$ cat src/rtl/repetition_serial_encoder.sv
// Repetition serial encoder: holds one accepted word and presents it REPETITION
// times downstream with a copy index, streaming back-to-back words without bubbles.
module repetition_serial_encoder #(
    parameter int unsigned DATA_WIDTH = 8,
    parameter int unsigned REPETITION = 3,
    localparam int unsigned INDEX_WIDTH = (REPETITION > 1) ? $clog2(REPETITION) : 1
) (
    input  logic                   clock,
    input  logic                   resetn,
    input  logic                   write_valid,
    input  logic [DATA_WIDTH-1:0]  write_data,
    output logic                   write_ready,
    output logic                   read_valid,
    output logic [DATA_WIDTH-1:0]  read_data,
    output logic [INDEX_WIDTH-1:0] read_index,
    output logic                   read_last,
    input  logic                   read_ready,
    output logic                   busy
);

    localparam logic [INDEX_WIDTH-1:0] LAST_INDEX = INDEX_WIDTH'(REPETITION - 1);

    typedef enum logic {
        StIdle,
        StSend
    } state_t;

    state_t                 state_q;
    logic [DATA_WIDTH-1:0]  data_q;
    logic [INDEX_WIDTH-1:0] index_q;

    assign read_valid  = (state_q == StSend);
    assign read_data   = data_q;
    assign read_index  = index_q;
    assign read_last   = (index_q == LAST_INDEX);
    assign busy        = read_valid;
    // The last copy leaving frees the holding register in the same cycle.
    assign write_ready = !read_valid || (read_ready && read_last);

    always_ff @(posedge clock or negedge resetn) begin
        if (!resetn) begin
            state_q <= StIdle;
            data_q  <= '0;
            index_q <= '0;
        end else begin
            unique case (state_q)
                StIdle: begin
                    if (write_valid) begin
                        state_q <= StSend;
                        data_q  <= write_data;
                        index_q <= '0;
                    end
                end
                StSend: begin
                    if (read_ready) begin
                        if (read_last) begin
                            index_q <= '0;
                            if (write_valid) begin
                                data_q <= write_data;
                            end else begin
                                state_q <= StIdle;
                            end
                        end else begin
                            index_q <= index_q + 1'b1;
                        end
                    end
                end
                default: begin
                    state_q <= StIdle;
                    index_q <= '0;
                end
            endcase
        end
    end

endmodule

$ cat config.mk
export PLATFORM = asap7
export DESIGN_NAME = repetition_serial_encoder
export DESIGN_NICKNAME = d
export VERILOG_FILES = /design/src/rtl/repetition_serial_encoder.sv
export SDC_FILE = /design/constraint.sdc
export NUM_CORES = 1
export LEC_CHECK = 0
export ABC_AREA = 1
export BUFFER_PORTS_ARGS = -buffer_cell BUFx2_ASAP7_75t_R
export CAP_MARGIN = 10
export CORE_MARGIN = 2.5
export CORE_UTILIZATION = 48
export CORNER = WC
export DETAILED_ROUTE_END_ITERATION = 8
export GPL_ROUTABILITY_DRIVEN = 0
export PLACE_DENSITY = 0.85
export SYNTH_ARGS = -nofsm -noshare
export SYNTH_HDL_FRONTEND = slang
export SYNTH_SLANG_ARGS = --single-unit
$ cat constraint.sdc
# times in ps, capacitances in fF
create_clock -name clock -period 440 [get_ports clock]
set_clock_uncertainty 15 [all_clocks]
set_input_delay 22 -clock clock [delete_from_list [all_inputs] [get_ports clock]]
set_output_delay 22 -clock clock [all_outputs]
set_load 2 [all_outputs]
==> metrics.yaml, run 1 <==
worst_setup_path:
  critPathLaunch: "read_index[0]"
  end_kind: "output port"
  cpMaxStageDelayCell: "DFFASRHQNx1"
  crit_type: "reg2out"
  reg2reg_slack_ps: 76
  cp_max_fo: 9
  crit_chain: "INVx6, NOR2x2, AOI21x1, INVx1, BUFx2"
  r2r-start: "read_index[0]"
  cp.required_ps: 403
  crit_end: "write_ready"
  cp.arrival_ps: 381
  r2r_cells: 5
  worst-path-stages: 5
  reg2reg_to: "read_data[6]"
  cp-start-kind: "register"
  critPathTopFamily: "flip-flops"
  path_buf_inv: 3
  max_stage_delay_ps: 136
sta:
  fmax_ghz: 2.393
  finalSetupViolations: 0
  finalCritPeriodShare: 0.9496
  rsz0062_at_grt: "no"
  fin_tns_setup_ps: 0
  hold_viol_final: 0
  final_max_slew_viol_count: 0
  worstMarginPinSlew_ps: 141.1
  relSlewSlack: 0.5590
  min_period_ps: 417.8
min_path:
  hp-class: "in2reg"
  hold_depth: 4
route:
  wire_per_inst_um: 1.617
  finalWirelength_um: 228
  dr.pass1.iters: 2
  drcViolationCount: 0
  antenna_left: 0
  avgViaCountPerCell: 4.943
  route.vias.total: 697
  drtIter0Drc: 25
cells_and_area:
  syn2layout_area_growth_pct: 49.33
  num-nets-final: 126
  antenna_cells: 0
  fin_cells: 141
  drive_gt1_frac: 0.4336
synthesis:
  synth.yosys.warnings: 1
  syn_avg_cell_area_um2: 0.1387
  synth.area.top_cells: "DFFASRHQNx1 48%, NAND2x1 16%, OAI21x1 14%, INVx1 5.6%, AOI21x1 2.7%"
  ys_types: 14
  synth-compound-area-share: 0.1831
  synthAdderAreaFrac: 0
  yosysTopAreaCell: "DFFASRHQNx1"
  syn_inst: 62
  yosys.area_share.simple: 0.2356
  ys_ff_latch: 11
  yosysMostFrequentCell: "NAND2x1"
  asyncSetResetFlopFracSynth: 1.000
  synthTopCellsByCount: "16 x NAND2x1, 11 x DFFASRHQNx1, 11 x INVx1"
  ys_seq_area_frac: 0.4847
  synth_area_um2: 8.602
  yosysTopAreaCellShare: 0.4847
  yosys.area_share.xor_xnor: 0
  synth_ff_type: "DFFASRHQNx1"
  synth_comb_area_leader: "simple AND/OR/NAND/NOR gates"
die:
  initial_utilization: 0.5473
  die_h_um: 9.233
  die-area_um2: 85.25
  pin_count: 26
  rows: 14
  fp.coreArea_um2: 15.72
  die_width_um: 9.233
global_routing:
  grtUsageTotal: 0.03353
  grt_remaining_overflow: 0
  grt_pass1_vias: 676
  grt_pass1_wl_um: 351
  grt_max_degree: 12
pwr:
  leakage_nw: 114.5
  ir_worst_vdd_mv: 3.359
  powerDensity_mw_per_mm2: 9694
cts:
  clockBufferDepth: 2
  cts_root_buf: "BUFx2"
  cts_setup_buffers: 0
  cts.clk_slew.worst_paths_ps: 32
  clock_sinks: 11
  ctsHtreeMaxLevel: 1
  clk_latency_ps: 59
  cts_buffers: 3
  tritoncts: "done"
placement:
  hpwl_um: 177.3
  dpl.cell_count: 124
  port_buffers: 25
run:
  maxCapViolCount: 0
outcome:
  outcome: "complete, no violations"
state kept, by name, summed over array words and instances (netlist names):
register / cells
read_index: 2
busy: 1
read_data: 8
logic make-up after synthesis:
logic type             Yosys count
buffers and inverters           15
AOI/OAI and AO/OA               14
other                            1
and+or+nand+nor                 21
DFF                             11
worst reg2reg max path, stage delays in order, from the launching register on:
cell and delay, ps:
DFFASRHQNx1 136, INVx6 25, NOR2x2 19, AOI21x1 72
OAI21x1 37, NAND2x1 30
placed cells by master (no fill, tap or decap), drive strengths merged:
master,netlist,final
INV,14,14
AOI21,2,2
TIEHI,1,11
OR4,2,2
NAND3,1,1
NOR2,1,1
AND2,1,1
DFFASRHQN,11,11
OAI21,10,10
BUF,1,42
NAND2,16,16
AO21,2,2
repair_timing:
item                                   4_1_cts  5_1_grt
endpoints found under the hold margin       20        0
resized for setup                            0        0
hold buffers                                13        0
power breakdown:
part           switching, mW  internal (mW)
registers            0.00739         0.0376
logic                 0.0380         0.0267
clock network        0.00757        0.00715
layer usage:
metal | GRT usage | share of wire | wire length [um]
M7 | 0 | 0 | 0
M3 | 0.06257 | 0.47 | 108
M2 | 0.06192 | 0.33 | 75
M4 | 0.02393 | 0.13 | 29
M5 | 0.01660 | 0.061 | 14
M6 | 0 | 0 | 0
metrics by stage:
step	setup slack [ps]	instance area (um^2)	hold WS (ps)	total power, mW	utilization
detailed placement	85.21	11.61	17.32	0.1100	0.7384
global route	7.303	12.85	0.3887	0.1299	0.8173
global placement	88.61	11.61	17.64	0.1087	0.7384
floorplan	93.29	9.040	-21.25	0.08894	-
finish	22.19	12.85	1.032	0.1245	0.8173
CTS	21.51	12.85	0.5111	0.1258	0.8173
cell type report:
| type | instances | area, um^2 |
|---|---|---|
| clock buffer | 4 | 0.2916 |
| tie | 11 | 0.4811 |
| fill | 84 | 2.872 |
| inverter | 14 | 0.7144 |
| sequential | 11 | 4.170 |
| tap | 28 | 0.8165 |
| timing repair buffer | 38 | 2.770 |
| multi-input combinational | 35 | 3.601 |
worst min path at each step:
stage                        startpoint      endpoint  slack (ps)
final                     write_data[7]  read_data[7]           1
after global placement           resetn  read_data[5]          18
after CTS                 write_data[0]  read_data[0]         0.5
after global routing      write_data[7]  read_data[7]         0.4
after detailed placement         resetn  read_data[5]          17
after floorplan                  resetn          busy         -21
No activity file was read; power rests on OpenSTA's default activity.
==> run 2, diff against run 1 <==
--- a/config.mk
+++ b/config.mk
@@ -9,11 +9,11 @@
 export BUFFER_PORTS_ARGS = -buffer_cell BUFx2_ASAP7_75t_R
 export CAP_MARGIN = 10
 export CORE_MARGIN = 2.5
-export CORE_UTILIZATION = 48
+export CORE_UTILIZATION = 51
 export CORNER = WC
 export DETAILED_ROUTE_END_ITERATION = 8
 export GPL_ROUTABILITY_DRIVEN = 0
-export PLACE_DENSITY = 0.85
+export PLACE_DENSITY = 0.89
 export SYNTH_ARGS = -nofsm -noshare
 export SYNTH_HDL_FRONTEND = slang
 export SYNTH_SLANG_ARGS = --single-unit
==> constraint.sdc (replaced) <==
# times in ps, capacitances in fF
create_clock -name clock -period 525 [get_ports clock]
set_clock_uncertainty 15 [all_clocks]
set_input_delay 26.25 -clock clock [delete_from_list [all_inputs] [get_ports clock]]
set_output_delay 26.25 -clock clock [all_outputs]
set_load 2 [all_outputs]
==> run 2 against run 1 <==
Sequential power shrank 16%. Largest power group unchanged. Critical endpoint unchanged. First-iteration DRC count is 20% lower. Die area fell by 2.7%. Largest cell class unchanged. Register-to-register slack better by 88 ps. Routed wire length decreased by 9.2%.
==> metrics.yaml, run 2 (synthesized netlist as in run 1, its figures left out) <==
sta:
  rsz0062_at_grt: "no"
  finalCritPeriodShare: 0.8228
  hold_ws_ps: 4.124  # +3.092 ps
  fin_ws_ps: 93.02  # +70.82 ps
  fmax_ghz: 2.315
  worstMarginPinSlew_ps: 144.3  # +3.196 ps
  min_period_ps: 432.0
  hold_viol_final: 0  # unchanged
  finalSetupViolations: 0  # unchanged
  final_max_slew_viol_count: 0  # unchanged
  relSlewSlack: 0.5490  # -0.009987
  fin_tns_setup_ps: 0  # unchanged
pwr:
  seqPwrFrac: 0.360  # about the same
  pwr-share-comb: 0.521  # about the same
  p_switching_mw: 0.04453  # -16%
  powerDensity_mw_per_mm2: 8176  # -16%
  switching_share: 0.4264  # +0.0008255
  leakage_nw: 113.5  # -0.82%
  ir_worst_vdd_mv: 2.531  # -25%
  clockPowerShare: 0.119  # about the same
  p_int_mw: 0.05979  # -16%
route:
  wl_m4_um: 17  # -41%
  dr.pass1.iters: 2  # unchanged
  finalWirelength_um: 207  # -9.2%
  route.vias.total: 675  # -3.2%
  wire_per_inst_um: 1.479  # -8.6%
  antenna_left: 0  # unchanged
  drcViolationCount: 0  # unchanged
  drtIter0Drc: 20  # -20%
  wl_m3_um: 102  # -5.6%
  drt-m2-wl_um: 60  # -20%
  avgViaCountPerCell: 4.821  # -2.5%
cells_and_area:
  n_fill_cell: 73  # -13%
  final_common_cell: "BUFx2"
  syn2layout_area_growth_pct: 48.48
  largest_reg_flops: 8  # unchanged
  antenna_cells: 0  # unchanged
  drive_gt1_frac: 0.4286  # -0.005057
  layout_common_cells: "41 x BUFx2, 16 x NAND2x1, 11 x INVx1, 11 x DFFASRHQNx1, 11 x TIEHIx1"
  num-nets-final: 125  # -0.79%
worst_setup_path:
  reg2reg_to: "read_data[0]"
  max_stage_delay_ps: 138  # +2 ps
  reg2reg_slack_ps: 164  # +88 ps
  cp-start-kind: "register"
  cpMaxStageDelayCell: "DFFASRHQNx1"
  crit_chain: "INVx6, NOR2x2, AOI21x1, INVx1, BUFx2"
  cp_max_fo: 9  # unchanged
  r2r_cells: 5  # unchanged
  r2r-start: "read_index[0]"
  worst-path-stages: 5  # unchanged
  path_buf_inv: 3  # unchanged
  critPathTopFamily: "flip-flops"
  crit_type: "reg2out"
  end_kind: "output port"
  cp.required_ps: 484  # +81 ps
  cp.arrival_ps: 391  # +10 ps
die:
  pin_count: 26  # unchanged
  die_width_um: 9.106  # -1.4%
  fp.coreArea_um2: 15.31  # -2.6%
  die-area_um2: 82.92  # -2.7%
  initial_utilization: 0.5619  # +0.01459
  rows: 14  # unchanged
  die_h_um: 9.106  # -1.4%
placement:
  hpwl_um: 170.2  # -4.0%
  dp_slack_ps: 168.5  # +83.31 ps
  port_buffers: 25  # unchanged
global_routing:
  grt_pass1_vias: 652  # -3.6%
  grt_max_degree: 12  # unchanged
  grt_pass1_wl_um: 323  # -8.0%
  grt_remaining_overflow: 0  # unchanged
  grtUsageTotal: 0.03352  # about the same
cts:
  clk_latency_ps: 59  # about the same
  ctsHtreeMaxLevel: 1  # unchanged
  clockBufferDepth: 2  # unchanged
  cts_root_buf: "BUFx2"
  cts.clk_slew.worst_paths_ps: 32  # about the same
  tritoncts: "done"
  clock_sinks: 11  # unchanged
  cts_buffers: 3  # unchanged
min_path:
  worstHoldEndpoint: "read_data[4]"
  hold_depth: 4  # unchanged
  hp-class: "in2reg"
  min_from: "write_data[4]"
run:
  maxCapViolCount: 0  # unchanged
outcome:
  outcome: "complete, no violations"
[run 2: cell count changes in the layout (fill, tap and decap cells not counted), sizes merged]
| cell | before | now |
|---|---|---|
| BUF | 42 | 41 |
[run 2: worst max path at each step]
stage | startpoint | end | slack [ps]
floorplan | read_index[0] | read_data[0] | 178
global placement | read_index[0] | read_data[3] | 170
detailed placement | read_index[0] | read_data[3] | 169
CTS | read_index[0] | write_ready | 101
global route | read_index[0] | write_ready | 77
finish | read_index[0] | write_ready | 93
[run 2: area by class of cell]
type                       instances  area (um^2)  share of cell area
timing repair buffer              37        2.697              0.2112
tap                               28       0.8165             0.06393
tie                               11       0.4811             0.03767
inverter                          14       0.7144             0.05594
sequential                        11        4.170              0.3265
multi-input combinational         35        3.601              0.2820
clock buffer                       4       0.2916             0.02283
[run 2: worst reg2reg max path, delay by kind of cell, from the launching register on]
family | cells | stage delay, ps
AND/OR/NAND/NOR | 2 | 45
buffers and inverters | 1 | 26
flip-flops | 1 | 138
AO/OA/AOI/OAI | 2 | 108
[run 2: metal layers]
metal  track usage  vias up  share of wire
M7               0        -              0
M6               0        0              0
M3         0.06552       40           0.49
M5         0.03074        0           0.13
M4         0.01165       21          0.082
M1               -      277              -
M2         0.05714      337           0.29
[run 2: what timing repair did]
item,CTS,global route
gates resized for setup,0,0
hold buffers,12,0
endpoints found under the hold margin,20,0
endpoints found under the setup margin,0,0
setup buffers,0,0
[run 2: per-stage QoR]
stage	util	total power, mW	cell area (um^2)	instances
CTS	0.8343	0.1056	12.77	140
global route	0.8343	0.1091	12.77	140
global placement	0.7581	0.09100	11.61	124
floorplan	-	0.07455	9.040	72
detailed placement	0.7581	0.09189	11.61	124
finish	0.8343	0.1044	12.77	140
[run 2: power groups by stage]
stage | combinational (mW) | clock [mW] | sequential (mW)
global placement | 0.0531 | 0 | 0.0379
floorplan | 0.0370 | 0 | 0.0376
detailed placement | 0.0537 | 0 | 0.0381
finish | 0.0544 | 0.0124 | 0.0376
global route | 0.0576 | 0.0133 | 0.0381
CTS | 0.0554 | 0.0125 | 0.0377
==> run 3, diff against run 2 <==
--- a/config.mk
+++ b/config.mk
@@ -5,15 +5,15 @@
 export SDC_FILE = /design/constraint.sdc
 export NUM_CORES = 1
 export LEC_CHECK = 0
-export ABC_AREA = 1
+export ABC_AREA = 0
 export BUFFER_PORTS_ARGS = -buffer_cell BUFx2_ASAP7_75t_R
 export CAP_MARGIN = 10
 export CORE_MARGIN = 2.5
-export CORE_UTILIZATION = 51
+export CORE_UTILIZATION = 47
 export CORNER = WC
 export DETAILED_ROUTE_END_ITERATION = 8
 export GPL_ROUTABILITY_DRIVEN = 0
-export PLACE_DENSITY = 0.89
+export PLACE_DENSITY = 0.84
 export SYNTH_ARGS = -nofsm -noshare
 export SYNTH_HDL_FRONTEND = slang
 export SYNTH_SLANG_ARGS = --single-unit
==> constraint.sdc (replaced) <==
# times in ps, capacitances in fF
create_clock -name clock -period 410 [get_ports clock]
set_clock_uncertainty 15 [all_clocks]
set_input_delay 20.5 -clock clock [delete_from_list [all_inputs] [get_ports clock]]
set_output_delay 20.5 -clock clock [all_outputs]
set_load 2 [all_outputs]
==> run 3 against run 2 <==
Routed wire length decreased by 5.3%. Synthesized area down 4.2%. First-iteration DRC count down 40%. Register-to-register slack worse by 110 ps. Clock-buffer cell count unchanged. Sequential share of layout area grew 1.7 points. Core utilization decreased by 5.2 points. Non-clock buffer count is 1 higher. Synthesized cell count decreased by 8.1%. Power grew 23%. Sequential power grew 36%. Hold slack better by 0.73 ps.
==> metrics.yaml, run 3 <==
synthesis:
  synth-compound-area-share: 0.1805  # -0.002520
  yosysTopAreaCellShare: 0.5062  # +0.02145
  ys_types: 16  # +2
  ys_seq_area_frac: 0.5062  # +0.02145
  syn_inst: 57  # -8.1%
  synthAdderAreaFrac: 0  # unchanged
  ys_ff_latch: 11  # unchanged
  synthTopCellsByCount: "11 x DFFASRHQNx1, 11 x INVx1, 9 x OA21x2"
  synth_ff_type: "DFFASRHQNx1"
  synth.area.top_cells: "DFFASRHQNx1 51%, OA21x2 11%, NAND2x1 8.5%, INVx1 5.8%, NAND2x2 5.3%"
  synth.yosys.warnings: 1  # unchanged
  yosys.area_share.xor_xnor: 0  # unchanged
  asyncSetResetFlopFracSynth: 1.000  # unchanged
  synth_area_um2: 8.238  # -4.2%
  synth_comb_area_leader: "simple AND/OR/NAND/NOR gates"
  yosysTopAreaCell: "DFFASRHQNx1"
  syn_avg_cell_area_um2: 0.1445  # +4.2%
  yosys.area_share.simple: 0.1823  # -0.05329
cts:
  ctsResizeCount: 0  # unchanged
  cts_setup_buffers: 0  # unchanged
  clock_sinks: 11  # unchanged
  cts_buffers: 3  # unchanged
  tritoncts: "done"
  cts.clk_slew.worst_paths_ps: 33  # about the same
  cts_root_buf: "BUFx2"
  cts_hold_buf: 13  # +1
  ctsHtreeMaxLevel: 1  # unchanged
  clk_latency_ps: 58  # about the same
  clockBufferDepth: 2  # unchanged
worst_setup_path:
  critPathLaunch: "read_index[1]"
  cp-start-kind: "register"
  cp.required_ps: 375  # -109 ps
  cp.arrival_ps: 328  # -63 ps
  r2r-start: "busy"
  crit_type: "reg2out"
  cp_max_fo: 4  # -5
  end_kind: "output port"
cells_and_area:
  multiInputGateArea_um2: 2.989  # -17%
  drive_gt1_frac: 0.5472  # +0.1186
  antenna_cells: 0  # unchanged
  largest_reg_flops: 8  # unchanged
  area.sequential_um2: 4.170  # unchanged
  final_common_cell: "BUFx2"
  syn2layout_area_growth_pct: 47.25
  layout_common_cells: "42 x BUFx2, 11 x INVx1, 11 x DFFASRHQNx1, 11 x TIEHIx1, 9 x OA21x2"
  n_fill_cell: 78  # +6.8%
  num-nets-final: 119  # -4.8%
global_routing:
  grt_pass1_vias: 590  # -9.5%
  grt_pass1_wl_um: 314  # -2.8%
  grt_max_degree: 17  # +5
  grtUsageTotal: 0.02878  # -0.004733
  grt_remaining_overflow: 0  # unchanged
route:
  wire_per_inst_um: 1.463  # -1.1%
  antenna_left: 0  # unchanged
  drtIter0Drc: 12  # -40%
  avgViaCountPerCell: 4.776  # -0.94%
  drcViolationCount: 0  # unchanged
  dr.pass1.iters: 2  # unchanged
  route.vias.total: 640  # -5.2%
  finalWirelength_um: 196  # -5.3%
die:
  fp.coreArea_um2: 15.51  # +1.3%
  initial_utilization: 0.5310  # -0.03085
  rows: 14  # unchanged
  die-area_um2: 84.38  # +1.8%
  pin_count: 26  # unchanged
  die_width_um: 9.186  # +0.88%
  die_h_um: 9.186  # +0.88%
sta:
  hold_viol_final: 0  # unchanged
  rsz0062_at_grt: "no"
  relSlewSlack: 0.6223  # +0.07330
  worstMarginPinSlew_ps: 120.9  # -23.45 ps
  fin_tns_setup_ps: 0  # unchanged
  finalSetupViolations: 0  # unchanged
  final_max_slew_viol_count: 0  # unchanged
  finalCritPeriodShare: 0.8862
  fmax_ghz: 2.752
  min_period_ps: 363.3
  hold_ws_ps: 4.854  # +0.7303 ps
placement:
  hpwl_um: 162.4  # -4.6%
  port_buffers: 25  # unchanged
pwr:
  powerDensity_mw_per_mm2: 10550  # +29%
  leakage_nw: 111.4  # -1.8%
  ir_worst_vdd_mv: 3.425  # +35%
min_path:
  hp-class: "in2reg"
  min_from: "write_data[6]"
run:
  maxCapViolCount: 0  # unchanged
outcome:
  outcome: "complete, no violations"
## run 3: changes by cell type after synthesis, moves of 2 or more
cell,before,now
AND3x1,0,2
AO21x1,2,4
AOI21x1,2,0
NAND2x1,16,8
NAND2x2,0,3
OA21x2,0,9
OAI21x1,10,0
OR4x2,2,0
## run 3: kinds of logic (layout without fill, tap and decap cells)
logic type      count (synthesis)  after routing
compound gates                 14             14
flops                          11             11
other cells                     1             11
buf+inv                        16             55
simple gates                   15             15
## run 3: final cells by class
cell class / instances / share of cell area
Timing Repair Buffer: 38 / 0.2284
Tie cell: 11 / 0.03966
Multi-Input combinational cell: 29 / 0.2464
Clock buffer: 4 / 0.02404
Sequential cell: 11 / 0.3437
Inverter: 13 / 0.05048
Tap cell: 28 / 0.06731
## run 3: critical path, stage by stage, from the launching register on
cell and delay [ps]:
DFFASRHQNx1 120, INVx2 30, AND2x2 37, AO21x1 41
BUFx2 41
## run 3: metal layers
| layer | wire length, um | track usage | vias up | share of wire |
|---|---|---|---|---|
| M7 | 0 | 0 | - | 0 |
| M6 | 0 | 0 | 0 | 0 |
| M5 | 12 | 0.01003 | 0 | 0.061 |
| M4 | 33 | 0.02647 | 16 | 0.17 |
| M3 | 83 | 0.04975 | 42 | 0.42 |
| M2 | 66 | 0.05614 | 323 | 0.34 |
| M1 | - | - | 259 | - |
## run 3: through the flow
stage	std cells	util	total power, mW	area, um^2	setup WS, ps
3_5_place_dp	117	0.7021	0.1123	10.89	63.35
2_1_floorplan	67	-	0.09545	8.675	80.09
4_1_cts	134	0.7820	0.1296	12.13	46.80
3_3_place_gp	117	0.7021	0.1114	10.89	69.04
5_1_grt	134	0.7820	0.1340	12.13	33.42
6_report	134	0.7820	0.1280	12.13	46.67
## run 3: path summary, 6_finish.rpt
check | endpoint | slack (ps) | cells after the start
setup / recovery | write_ready | 47 | 4
hold reg to reg | read_data[4] | 89 | 2
max in group asynchronous | read_data[0] | 339 | 4
hold / removal | read_data[6] | 5 | 3
min in group asynchronous | read_data[2] | 12 | 4
setup reg to reg | read_data[1] | 58 | 3
## run 3: where the power goes
part | total (mW) | switching, mW | internal (mW)
combinational | 0.0613 | 0.0283 | 0.0329
sequential | 0.0511 | 0.0100 | 0.0410
clock | 0.0156 | 0.00795 | 0.00768
